## src/rtl/bias_loader.sv

```systemverilog
// Writer side of the per-neuron bias store. It streams bias words in order into
// num_neurons bias memories over a shared data bus and one-hot write enables.
module bias_loader #(
  parameter int unsigned data_bits   = 16,
  parameter int unsigned num_neurons = 8,
  parameter int unsigned idx_bits    = $clog2(num_neurons)
) (
  input  logic                   clk,
  input  logic                   reset,
  input  logic                   start,
  input  logic                   abort,
  input  logic                   s_valid,
  input  logic [data_bits-1:0]   s_data,
  output logic                   s_ready,
  output logic [data_bits-1:0]   bias_data,
  output logic [num_neurons-1:0] write_en_vec,
  output logic                   busy,
  output logic                   done,
  output logic [idx_bits:0]      loaded_count
);

  typedef enum logic [1:0] {
    st_idle = 2'd0,
    st_load = 2'd1,
    st_done = 2'd2
  } state_t;

  localparam logic [idx_bits-1:0]    last_idx  = idx_bits'(num_neurons - 1);
  localparam logic [num_neurons-1:0] first_hot = num_neurons'(1);

  state_t                 state_q, state_d;
  logic [idx_bits-1:0]    idx_q, idx_d;
  logic [idx_bits:0]      count_d;
  logic [data_bits-1:0]   bias_d;
  logic [num_neurons-1:0] wen_d;

  // State and datapath registers; reset also kills any in-flight write pulse.
  always_ff @(posedge clk or posedge reset) begin
    if (reset) begin
      state_q      <= st_idle;
      idx_q        <= '0;
      loaded_count <= '0;
      bias_data    <= '0;
      write_en_vec <= '0;
    end else begin
      state_q      <= state_d;
      idx_q        <= idx_d;
      loaded_count <= count_d;
      bias_data    <= bias_d;
      write_en_vec <= wen_d;
    end
  end

  // Next state and datapath; abort has priority over a same-edge accept.
  always_comb begin
    state_d = state_q;
    idx_d   = idx_q;
    count_d = loaded_count;
    bias_d  = bias_data;
    wen_d   = '0;
    case (state_q)
      st_idle, st_done: begin
        if (start) begin
          state_d = st_load;
          idx_d   = '0;
          count_d = '0;
        end
      end
      st_load: begin
        if (abort) begin
          state_d = st_idle;
        end else if (s_valid) begin
          bias_d  = s_data;
          wen_d   = first_hot << idx_q;
          count_d = loaded_count + 1'b1;
          if (idx_q == last_idx) begin
            state_d = st_done;
          end else begin
            idx_d = idx_q + 1'b1;
          end
        end
      end
      default: state_d = st_idle;
    endcase
  end

  // Status decoded straight from the state register.
  assign s_ready = (state_q == st_load);
  assign busy    = (state_q == st_load);
  assign done    = (state_q == st_done);

endmodule

```

## config.mk

```make
export PLATFORM = ihp-sg13g2
export DESIGN_NAME = bias_loader
export DESIGN_NICKNAME = d
export VERILOG_FILES = /design/src/rtl/bias_loader.sv
export SDC_FILE = /design/constraint.sdc
export NUM_CORES = 1
export LEC_CHECK = 0
export ABC_AREA = 1
export BUFFER_PORTS_ARGS = -buffer_cell sg13g2_buf_2
export CAP_MARGIN = 20
export CELL_PAD_IN_SITES_DETAIL_PLACEMENT = 0
export CELL_PAD_IN_SITES_GLOBAL_PLACEMENT = 1
export CORE_ASPECT_RATIO = 1.25
export CORE_MARGIN = 18
export CORE_UTILIZATION = 41
export CTS_BUF_LIST = sg13g2_buf_4 sg13g2_buf_8
export CTS_CLUSTER_DIAMETER = 150
export DETAILED_ROUTE_END_ITERATION = 12
export GPL_ROUTABILITY_DRIVEN = 0
export PLACE_DENSITY_LB_ADDON = 0.05
export SYNTH_ARGS = -nofsm -noshare
export SYNTH_HDL_FRONTEND = slang
export SYNTH_SLANG_ARGS = --single-unit
```

## constraint.sdc

```tcl
create_clock -name clk -period 1.3 [get_ports clk]
set_clock_uncertainty 0.15 [all_clocks]
set_input_delay 0.065 -clock clk [delete_from_list [all_inputs] [get_ports clk]]
set_output_delay 0.065 -clock clk [all_outputs]
set_load 0.03 [all_outputs]
```

Yosys cells after proc, flatten, opt, wreduce, memory -nomap -nowiden
Cells that the tools add are included.
W data, S select, Z words.

word-level totals
  output and inout port bits = 31
  register bits after elaboration = 33
  word-level logic and storage cells = 42
  input bits = 21

cells by class
  shifts and indexed selects = 1
  bitwise logic cells = 1
  muxes and demuxes = 17
  $add $sub $neg = 2
  reductions and logical operators = 7
  equality and inequality tests = 9

operators by type and width
  kind                   count
  $mux W8                3
  $mux W3                4
  $mux W4                3
  $mux W2                4
  $ne A2 B2 Y1 const B   4
  $pmux W4 S2            1
  $shl A1 B3 Y8 const A  1
  $pmux W3 S2            1
  $reduce_and A3 Y1      2
  $reduce_and A5 Y1      1
  $add A4 B1 Y4 const B  1
  $pmux W2 S2            1
  $reduce_and A4 Y1      1
  $add A3 B1 Y3 const B  1
  $eq A3 B3 Y1 const B   1
  $ne A3 B2 Y1 const B   1
  $ne A3 B3 Y1 const B   1
  $eq A2 B1 Y1 const B   1
  $eq A2 B2 Y1 const B   1
  $logic_not A2 Y1       1
  $reduce_bool A2 Y1     1
  $reduce_or A2 Y1       1
  $not A1 Y1             1

Longest topological paths before layout
Gate-level depths: netlist of the first run.

  depth after elaboration = 5
  gate-level depth with buffers = 8
  mapped depth without buffers = 7

Least setup slack after synthesis of the first run
OpenSTA, ideal clock, no wires.

  kind = reg-to-reg
  start = reg state_q[0]
  end = reg bias_data[15]
  required time = 1031 ps
  stages on the path, launching flop included = 7
  buffers on the path = 2
  library setup time = 119 ps
  arrival = 873 ps
  path slack = 158 ps
  clock period less this slack = 1142 ps
  cells stage by stage = dfrbpq_1 > inv_2 > nor2_2 > nand3_1 > buf_4 > buf_4 > mux2_1

between the ends
  word-level cells in the longest chain between the ends = 2

ends and longest elaborated chain
  what                         line  RTL
  from (decl)                  31    state_t state_q, state_d;
  from (signal assigned)       40    state_q <= st_idle;
  from (signal assigned)       46    state_q <= state_d;
  $eq A2 B1 Y1                 n/a
  named net busy               17    output logic busy,
  $reduce_and A3 Y1 (no line)  n/a
  to (signal assigned)         49    bias_data <= bias_d;
  to (decl)                    15    output logic [data_bits-1:0] bias_data,

The timed path passes the listed nets, and every way through them passes these cells.
A chain may end at the register's enable or synchronous reset.

Final worst setup path of the first run
  start = in abort
  end = reg bias_data[6]

between the ends
  word-level cells in the longest chain between the ends = 2

ends and longest elaborated chain
  what                         line  RTL
  from (decl)                  11    input logic abort,
  $not A1 Y1 (no line)         n/a
  $reduce_and A3 Y1 (no line)  n/a

No other way between the ends.

==> results.tsv, run 1 <==
metric	value	unit
fmax	849	MHz
final setup margin	123	ps
CTS Root Cell	buf_4	
antenna violations before repair	0	
row count	22	
CP max FO	7	
unrepaired setup endpoints after global routing	no	
synthesized instance count	117	
largest net degree at the start of global routing	9	
pins over their fanout limit	0	
number of nets in the layout	227	
Avg Cell Area, Syn	21.4	um^2
reg2reg setup slack	130	ps
clock latency on the worst-skew pair	220	ps
Worst setup EP type	register	
final setup fails	0	
number of diodes	0	
clock tree buffer depth	2	
Iter 0 DRT Violations	26	
first-pass GRT wire length	7680	um
status	complete, no violations	
DRT Wirelength	4830	um
Avg WL per Cell	22.9	um
Synth Flop Type	dfrbpq_1	
pins over their slew limit	0	
via count	1098	
core box area	5790	um^2
Die W	106	um
Chip Height	123	um
Worst Path Class, Setup	in -> reg	
initial core utilization	43.2	%
die area	13100	um^2
largest family of logic cells by synthesized area	simple AND/OR/NAND/NOR gates	
Worst Setup Start Kind	primary input	
switching share of total power	23.8	%
worst vdd ir	6.44	mV
yosys warns	1	
most frequent cell after synthesis	dfrbpq_1	
HPWL after detailed placement	3590	um
Metal3 wire length	1910	um
share of cells above drive strength 1	32.7	%
post-synth cell types	20	
vias in the first global route	1194	
Placed Instances	175	
Syn Std Cell Area	2500	um^2
Hold Path Class	reg -> reg	
Worst-path clk slew	40	ps
area fraction of the dominant cell type after synthesis	64.7	%
Finished Cell Area	3490	um^2
pre-CTS WS	149	ps
DP Area	2990	um^2
combinational share of power	21.1	%
Setup TNS Final	0	ps
CTS Buf Count	9	
Power per Cell Area	817	nW/um^2
All-Layer GR Usage	5.56	%
Leak	170	nW
DRT antenna net count	0	
shortest period the worst path allows	1180	ps
final hold vios	0	
CTS tree	done	
post-synthesis simple-gate area fraction	16.1	%
Rel. slew slack	91.2	%
multiplexer share of the synthesized area	11.6	%
number of port buffers	51	
Clock Sinks	33	
synth-to-layout area growth	39.6	%
clock share of power	18.1	%
worst-margin pin slew	220	ps
DRT Metal2 WL	2900	um
sequential power share	60.8	%
Switch Pwr	0.000678	W
Metal4 WL post-DR	13	um
drt pass-1 iters	4	
Power Internal	0.00217	W
H-tree Lvls	3	
post-synthesis xor/xnor area fraction	0.581	%
CP required	1250	ps
Post-synth top cells	dfrbpq_1 (33), nand2_1 (17), mux2_1 (16), nand3_1 (11), inv_1 (8)	
Compound-Gate Fraction of Synth Area	2.32	%
largest cells by area after synthesis	dfrbpq_1 (65%), mux2_1 (12%), nand2_1 (4.9%)	
total gr overflow	0	
# Max-Cap Violations	0	
tapcell count	0	
# DRC	0	
area leader, netlist	dfrbpq_1	
Syn Nets	138	
final std cells w/o fill	211	
synthesis-stage register bit count	33	
via/cell ratio	5.20	
period utilization	90.6	%
Seq/Total Area, Yosys	64.7	%
worst path arrival time	1130	ps
I/O pin total	52	
[worst max-delay path, cell delays in order]
cell	delay (ps)
dlygate4sd3_1	360
buf_2	70
inv_1	40
nand3_1	90
buf_1	150
buf_1	180
mux2_1	170
[routing by layer]
metal   GRT usage (%)  vias up  share of wire, %
Metal5              0        -                 0
Metal3           8.41        6                40
Metal4              0        0              0.27
Metal2           14.4      495                60
Metal1              -      597                 -
[power by group through the flow]
stage / clock, W / combinational (W) / sequential (W)
2_1_floorplan: 0 / 0.000194 / 0.00190
3_3_place_gp: 0 / 0.000567 / 0.00174
3_5_place_dp: 0 / 0.000571 / 0.00175
4_1_cts: 0.000530 / 0.000611 / 0.00174
5_1_grt: 0.000584 / 0.000646 / 0.00175
6_report: 0.000515 / 0.000602 / 0.00173
[logic make-up after synthesis]
group                  after synthesis
AND/OR/NAND/NOR                     47
flip-flops                          33
AO/OA/AOI/OAI                        6
buffers and inverters               14
multiplexers                        16
XOR/XNOR                             1
[per-stage QoR]
step | total power [W] | utilization, % | hold WS (ps)
floorplan | 0.00209 | - | 46.2
global placement | 0.00231 | 51.7 | 108
detailed placement | 0.00232 | 51.7 | 110
CTS | 0.00288 | 60.3 | 171
global route | 0.00298 | 60.3 | 185
finish | 0.00285 | 60.3 | 171
[repair_timing]
item,CTS,global route
endpoints found under the hold margin,20,0
setup buffers,0,0
endpoints found under the setup margin,0,0
hold buffers,20,0
resized for setup,0,0
[worst paths after layout]
kind | from | endpoint | cells past startpoint
max reg2reg | state_q[0] | bias_data[6] | 6
max | abort | bias_data[6] | 7
min in group asynchronous | reset | bias_data[11] | 3
max in group asynchronous | reset | write_en_vec[1] | 5
min | bias_data[14] | bias_data[14] | 1
min reg2reg | bias_data[14] | bias_data[14] | 1
[registers in the layout (all words and copies together), names as in the netlist]
signal,flops
bias_data,16
idx_q,3
loaded_count,4
state_q,2
write_en_vec,8
[layout by cell type (no fill, tap or decap), types with 2 or more instances in the layout]
| cell | instances |
|---|---|
| nand2_2 | 3 |
| nand3_1 | 11 |
| buf_4 | 10 |
| dfrbpq_1 | 33 |
| mux2_1 | 16 |
| a21oi_1 | 2 |
| nor2_1 | 5 |
| inv_1 | 15 |
| o21ai_1 | 3 |
| nor3_1 | 3 |
| nor2b_1 | 3 |
| inv_2 | 2 |
| nor4_1 | 3 |
| buf_1 | 8 |
| buf_2 | 53 |
| dlygate4sd3_1 | 20 |
| nand2_1 | 17 |
[cell type report]
cell class / count / area, um^2
fillers: 296 / 2300
flip-flops and latches: 33 / 1620
repair buffers: 82 / 880
clock inverters: 7 / 38.1
clock buffers: 9 / 131
inverters: 10 / 58.1
multi-input cells: 70 / 766
Power figures use the tool's default switching activity.
==> run 2: changes to the inputs <==
--- a/config.mk
+++ b/config.mk
@@ -18,6 +18,8 @@
 export DETAILED_ROUTE_END_ITERATION = 12
 export GPL_ROUTABILITY_DRIVEN = 0
 export PLACE_DENSITY_LB_ADDON = 0.05
+export RECOVER_POWER = 100
+export SKIP_CTS_REPAIR_TIMING = 1
 export SYNTH_ARGS = -nofsm -noshare
 export SYNTH_HDL_FRONTEND = slang
 export SYNTH_SLANG_ARGS = --single-unit
==> run 2 against run 1 <==
Against the previous run: die area unchanged; clock power about the same; via count decreased by 0.55%; final cell count unchanged; count of clock-buffer cells in the layout unchanged; wire length decreased by 0.70%; critical endpoint is now bias_data[9]; largest power group unchanged; highest routed layer unchanged.
==> results.tsv, run 2 (same netlist as run 1, synthesis figures left out) <==
metric	value	unit
final std cells w/o fill	211	
fin util	59.0	%
worst-margin pin slew	226	ps
largest net degree at the start of global routing	9	
Iter 0 DRT Violations	32	
Worst Setup Start Kind	primary input	
Clock Sinks	33	
CP max FO	8	
Worst Path Class, Setup	in -> reg	
final setup fails	0	
Hold Path Class	reg -> reg	
number of diodes	0	
CTS Root Cell	buf_4	
# DRC	0	
fmax	853	MHz
tapcell count	0	
hold slack	169	ps
shortest period the worst path allows	1170	ps
CP required	1250	ps
pins over their slew limit	0	
pre-CTS WS	149	ps
Chip Height	123	um
Avg WL per Cell	22.7	um
H-tree Lvls	3	
core box area	5790	um^2
HPWL after detailed placement	3590	um
Setup TNS Final	0	ps
via/cell ratio	5.18	
worst path arrival time	1120	ps
clock latency on the worst-skew pair	220	ps
max reg flops	16	
share of cells above drive strength 1	15.6	%
Power per Cell Area	822	nW/um^2
Biggest register	bias_data	
status	complete, no violations	
total gr overflow	0	
hold_sp	bias_data[14]	
Die W	106	um
pins over their fanout limit	0	
Worst setup EP type	register	
Leak	169	nW
CTS Buf Count	9	
final hold vios	0	
vias in the first global route	1120	
# Max-Cap Violations	0	
via count	1092	
number of nets in the layout	227	
FF-to-FF path depth	6	
die area	13100	um^2
commonest non-fill, non-tap cell in the layout	buf_1	
antenna violations before repair	0	
clock tree buffer depth	2	
row count	22	
WHS Path Cells	1	
Placed Instances	175	
drt pass-1 iters	4	
CTS tree	done	
unrepaired setup endpoints after global routing	no	
period utilization	90.2	%
synth-to-layout area growth	36.6	%
initial core utilization	43.2	%
Worst-path clk slew	40	ps
All-Layer GR Usage	5.20	%
worst vdd ir	3.59	mV
Rel. slew slack	91.0	%
top flop regs	bias_data (16), write_en_vec (8), loaded_count (4)	
fillers	312	
reg2reg setup slack	130	ps
number of port buffers	51	
first-pass GRT wire length	7130	um
DRT antenna net count	0	
reg2reg start	state_q[0]	
Reg-to-Reg End	bias_data[9]	
final setup margin	127	ps
DRT Wirelength	4800	um
highest-count cells in the layout ignoring fill and taps	buf_1 (41), dfrbpq_1 (33), buf_2 (21), dlygate4sd3_1 (20), nand2_1 (19)	
Hold Crit Endpoint	bias_data[14]	
I/O pin total	52	
## run 2: changes by cell type in the layout (fill, tap and decap cells not counted)
cell	previous run	this run
buf_1	8	41
buf_2	53	21
nand2_1	17	19
nand2_2	3	1
buf_4	10	9
inv_1	15	16
inv_2	2	1
## run 2: through the flow
stage,instance area (um^2),power (W)
final,3410,0.00281
after global routing,3410,0.00294
after CTS,3160,0.00284
after detailed placement,2990,0.00232
after global placement,2990,0.00231
after floorplan,2500,0.00209
## run 2: worst max path at each step
stage / from / end / slack, ps / cells past startpoint
3_3_place_gp: state_q[0] / bias_data[5] / 190 / 6
6_report: abort / bias_data[9] / 130 / 7
4_1_cts: state_q[0] / bias_data[6] / 130 / 6
3_5_place_dp: state_q[0] / bias_data[6] / 150 / 6
5_1_grt: state_q[0] / idx_q[1] / 30 / 8
2_1_floorplan: state_q[0] / bias_data[15] / 160 / 6
## run 2: layout make-up
| type | instances | area, um^2 | share of cell area, % |
|---|---|---|---|
| sequential | 33 | 1620 | 47.3 |
| timing repair buffer | 82 | 815 | 23.9 |
| multi-input combinational | 70 | 758 | 22.2 |
| clock buffer | 9 | 131 | 3.83 |
| inverter | 10 | 56.2 | 1.65 |
| clock inverter | 7 | 38.1 | 1.12 |
## run 2: routing by layer
layer	wire, um	share of wire (%)	track usage (%)
Metal5	0	0	0
Metal4	58	1.2	0
Metal3	1900	40	8.13
Metal2	2840	59	13.2
## run 2: power by group
group	internal, W	switching [W]
clock network	0.000269	0.000247
registers	0.00164	0.0000918
logic	0.000223	0.000336
## run 2: critical path: stages
cell	delay, ps
dlygate4sd3_1	360
buf_2	70
inv_1	40
nand3_1	90
buf_1	150
buf_2	170
mux2_1	160
==> run 3: changes to the inputs <==
--- a/config.mk
+++ b/config.mk
@@ -17,7 +17,7 @@
 export CTS_CLUSTER_DIAMETER = 150
 export DETAILED_ROUTE_END_ITERATION = 12
 export GPL_ROUTABILITY_DRIVEN = 0
-export PLACE_DENSITY_LB_ADDON = 0.05
+export PLACE_DENSITY_LB_ADDON = 0.1
 export RECOVER_POWER = 100
 export SKIP_CTS_REPAIR_TIMING = 1
 export SYNTH_ARGS = -nofsm -noshare
==> run 3 against run 2 <==
Against the previous run: power decreased by 0.10%; sequential power about the same; via count is 0.73% lower; wire length down 0.77%; core utilization down 0.31 points; combinational power decreased by 0.9%; sequential cell count is the same.
==> results.tsv, run 3 (same netlist as run 1, synthesis figures left out) <==
metric	value	unit
Worst path slowest cell	dfrbpq_1	
slowest cell delay on critical path	210	ps
All-Layer GR Usage	5.11	%
vias in the first global route	1106	
top flop regs	bias_data (16), write_en_vec (8), loaded_count (4)	
number of port buffers	51	
synth-to-layout area growth	35.8	%
fmax	882	MHz
final setup fails	0	
DRT antenna net count	0	
Power per Cell Area	825	nW/um^2
# Max-Cap Violations	0	
clock share of power	18.6	%
HPWL after detailed placement	3550	um
commonest non-fill, non-tap cell in the layout	buf_1	
final hold vios	0	
CP required	1250	ps
Leak	167	nW
number of diodes	0	
die area	13100	um^2
crit path cell chain	inv_1 > nor2_2 > nand3_1 > buf_1 > nand2_1 > nand2_2 > nand2_1 > nand2_1	
status	complete, no violations	
largest net degree at the start of global routing	9	
sequential power share	61.6	%
Power Internal	0.00213	W
Die W	106	um
Metal3 wire length	1900	um
Setup TNS Final	0	ps
crit-path most repeated cell	nand2_1	
worst vdd ir	6.01	mV
Overall Power	0.00280	W
first-pass GRT wire length	7150	um
drt pass-1 iters	4	
worst-margin pin slew	236	ps
tapcell count	0	
DRT Wirelength	4760	um
CTS Root Cell	buf_4	
unrepaired setup endpoints after global routing	no	
CP max FO	7	
Worst Setup Start Kind	register	
switching share of total power	24.1	%
CTS tree	done	
antenna violations before repair	0	
Clock Sinks	33	
top layer in use	Metal4	
DRT Metal2 WL	2830	um
DP Area	2980	um^2
clock latency on the worst-skew pair	220	ps
Metal4 WL post-DR	24	um
Switch Pwr	0.000675	W
Crit path max-delay family	simple AND/OR/NAND/NOR gates	
shortest period the worst path allows	1130	ps
fillers	330	
worst path arrival time	1090	ps
share of cells above drive strength 1	15.2	%
Worst Path Class, Setup	reg -> reg	
number of nets in the layout	226	
H-tree Lvls	3	
worst path bufs/invs	2	
row count	22	
clock tree buffer depth	2	
Chip Height	123	um
Worst setup EP type	register	
via/cell ratio	5.16	
pins over their fanout limit	0	
period utilization	87.2	%
Avg WL per Cell	22.7	um
Rel. slew slack	90.6	%
Biggest register	bias_data	
reg2reg setup slack	170	ps
combinational share of power	19.8	%
Hold Path Class	in -> async	
core box area	5790	um^2
I/O pin total	52	
via count	1084	
# DRC	0	
Worst-path clk slew	40	ps
Finished Cell Area	3400	um^2
initial core utilization	43.2	%
total gr overflow	0	
Iter 0 DRT Violations	37	
pins over their slew limit	0	
CTS Buf Count	9	
max reg flops	16	
highest-count cells in the layout ignoring fill and taps	buf_1 (41), dfrbpq_1 (33), buf_2 (21), nand2_1 (19), dlygate4sd3_1 (19)	
run 3: metal layers:
layer | track usage [%] | up-vias
Metal5 | 0 | -
Metal4 | 0 | 0
Metal3 | 7.65 | 9
Metal2 | 13.3 | 479
Metal1 | - | 596
run 3: final timing paths:
| check | end | start | depth (start not counted) |
|---|---|---|---|
| worst min-delay path | idx_q[2] | reset | 2 |
| max in group asynchronous | loaded_count[2] | reset | 3 |
| worst max-delay path | idx_q[0] | state_q[0] | 8 |
| min in group clk | bias_data[4] | bias_data[4] | 1 |
| worst min register to register | bias_data[4] | bias_data[4] | 1 |
| worst max register to register | idx_q[0] | state_q[0] | 8 |
run 3: final cells by class:
type                            count  area [um^2]  share of cell area [%]
Multi-Input combinational cell     70          758                    22.3
Sequential cell                    33         1620                    47.6
Timing Repair Buffer               81          798                    23.5
Inverter                           10         54.4                    1.60
Clock inverter                      7         38.1                    1.12
Clock buffer                        9          131                    3.85
run 3: through the flow:
stage | hold WS, ps | worst slack (ps) | cells | utilization, %
global route | 44.0 | 47.6 | 210 | 58.7
floorplan | 46.2 | 158 | 117 | -
CTS | -121 | 164 | 191 | 54.5
global placement | 108 | 229 | 175 | 51.6
detailed placement | 108 | 182 | 175 | 51.6
finish | 42.8 | 166 | 210 | 58.7
run 3: worst reg2reg max path, delay by kind of cell, from the launching register on:
family / cells / stage delay (ps)
buf+inv: 2 / 180
flops: 1 / 210
simple gates: 6 / 460
run 3: power groups by stage:
stage	registers (W)	clock network, W	logic [W]
finish	0.00173	0.000521	0.000554
global route	0.00175	0.000575	0.000598
CTS	0.00174	0.000538	0.000570
detailed placement	0.00175	0	0.000567
global placement	0.00174	0	0.000565
floorplan	0.00190	0	0.000194
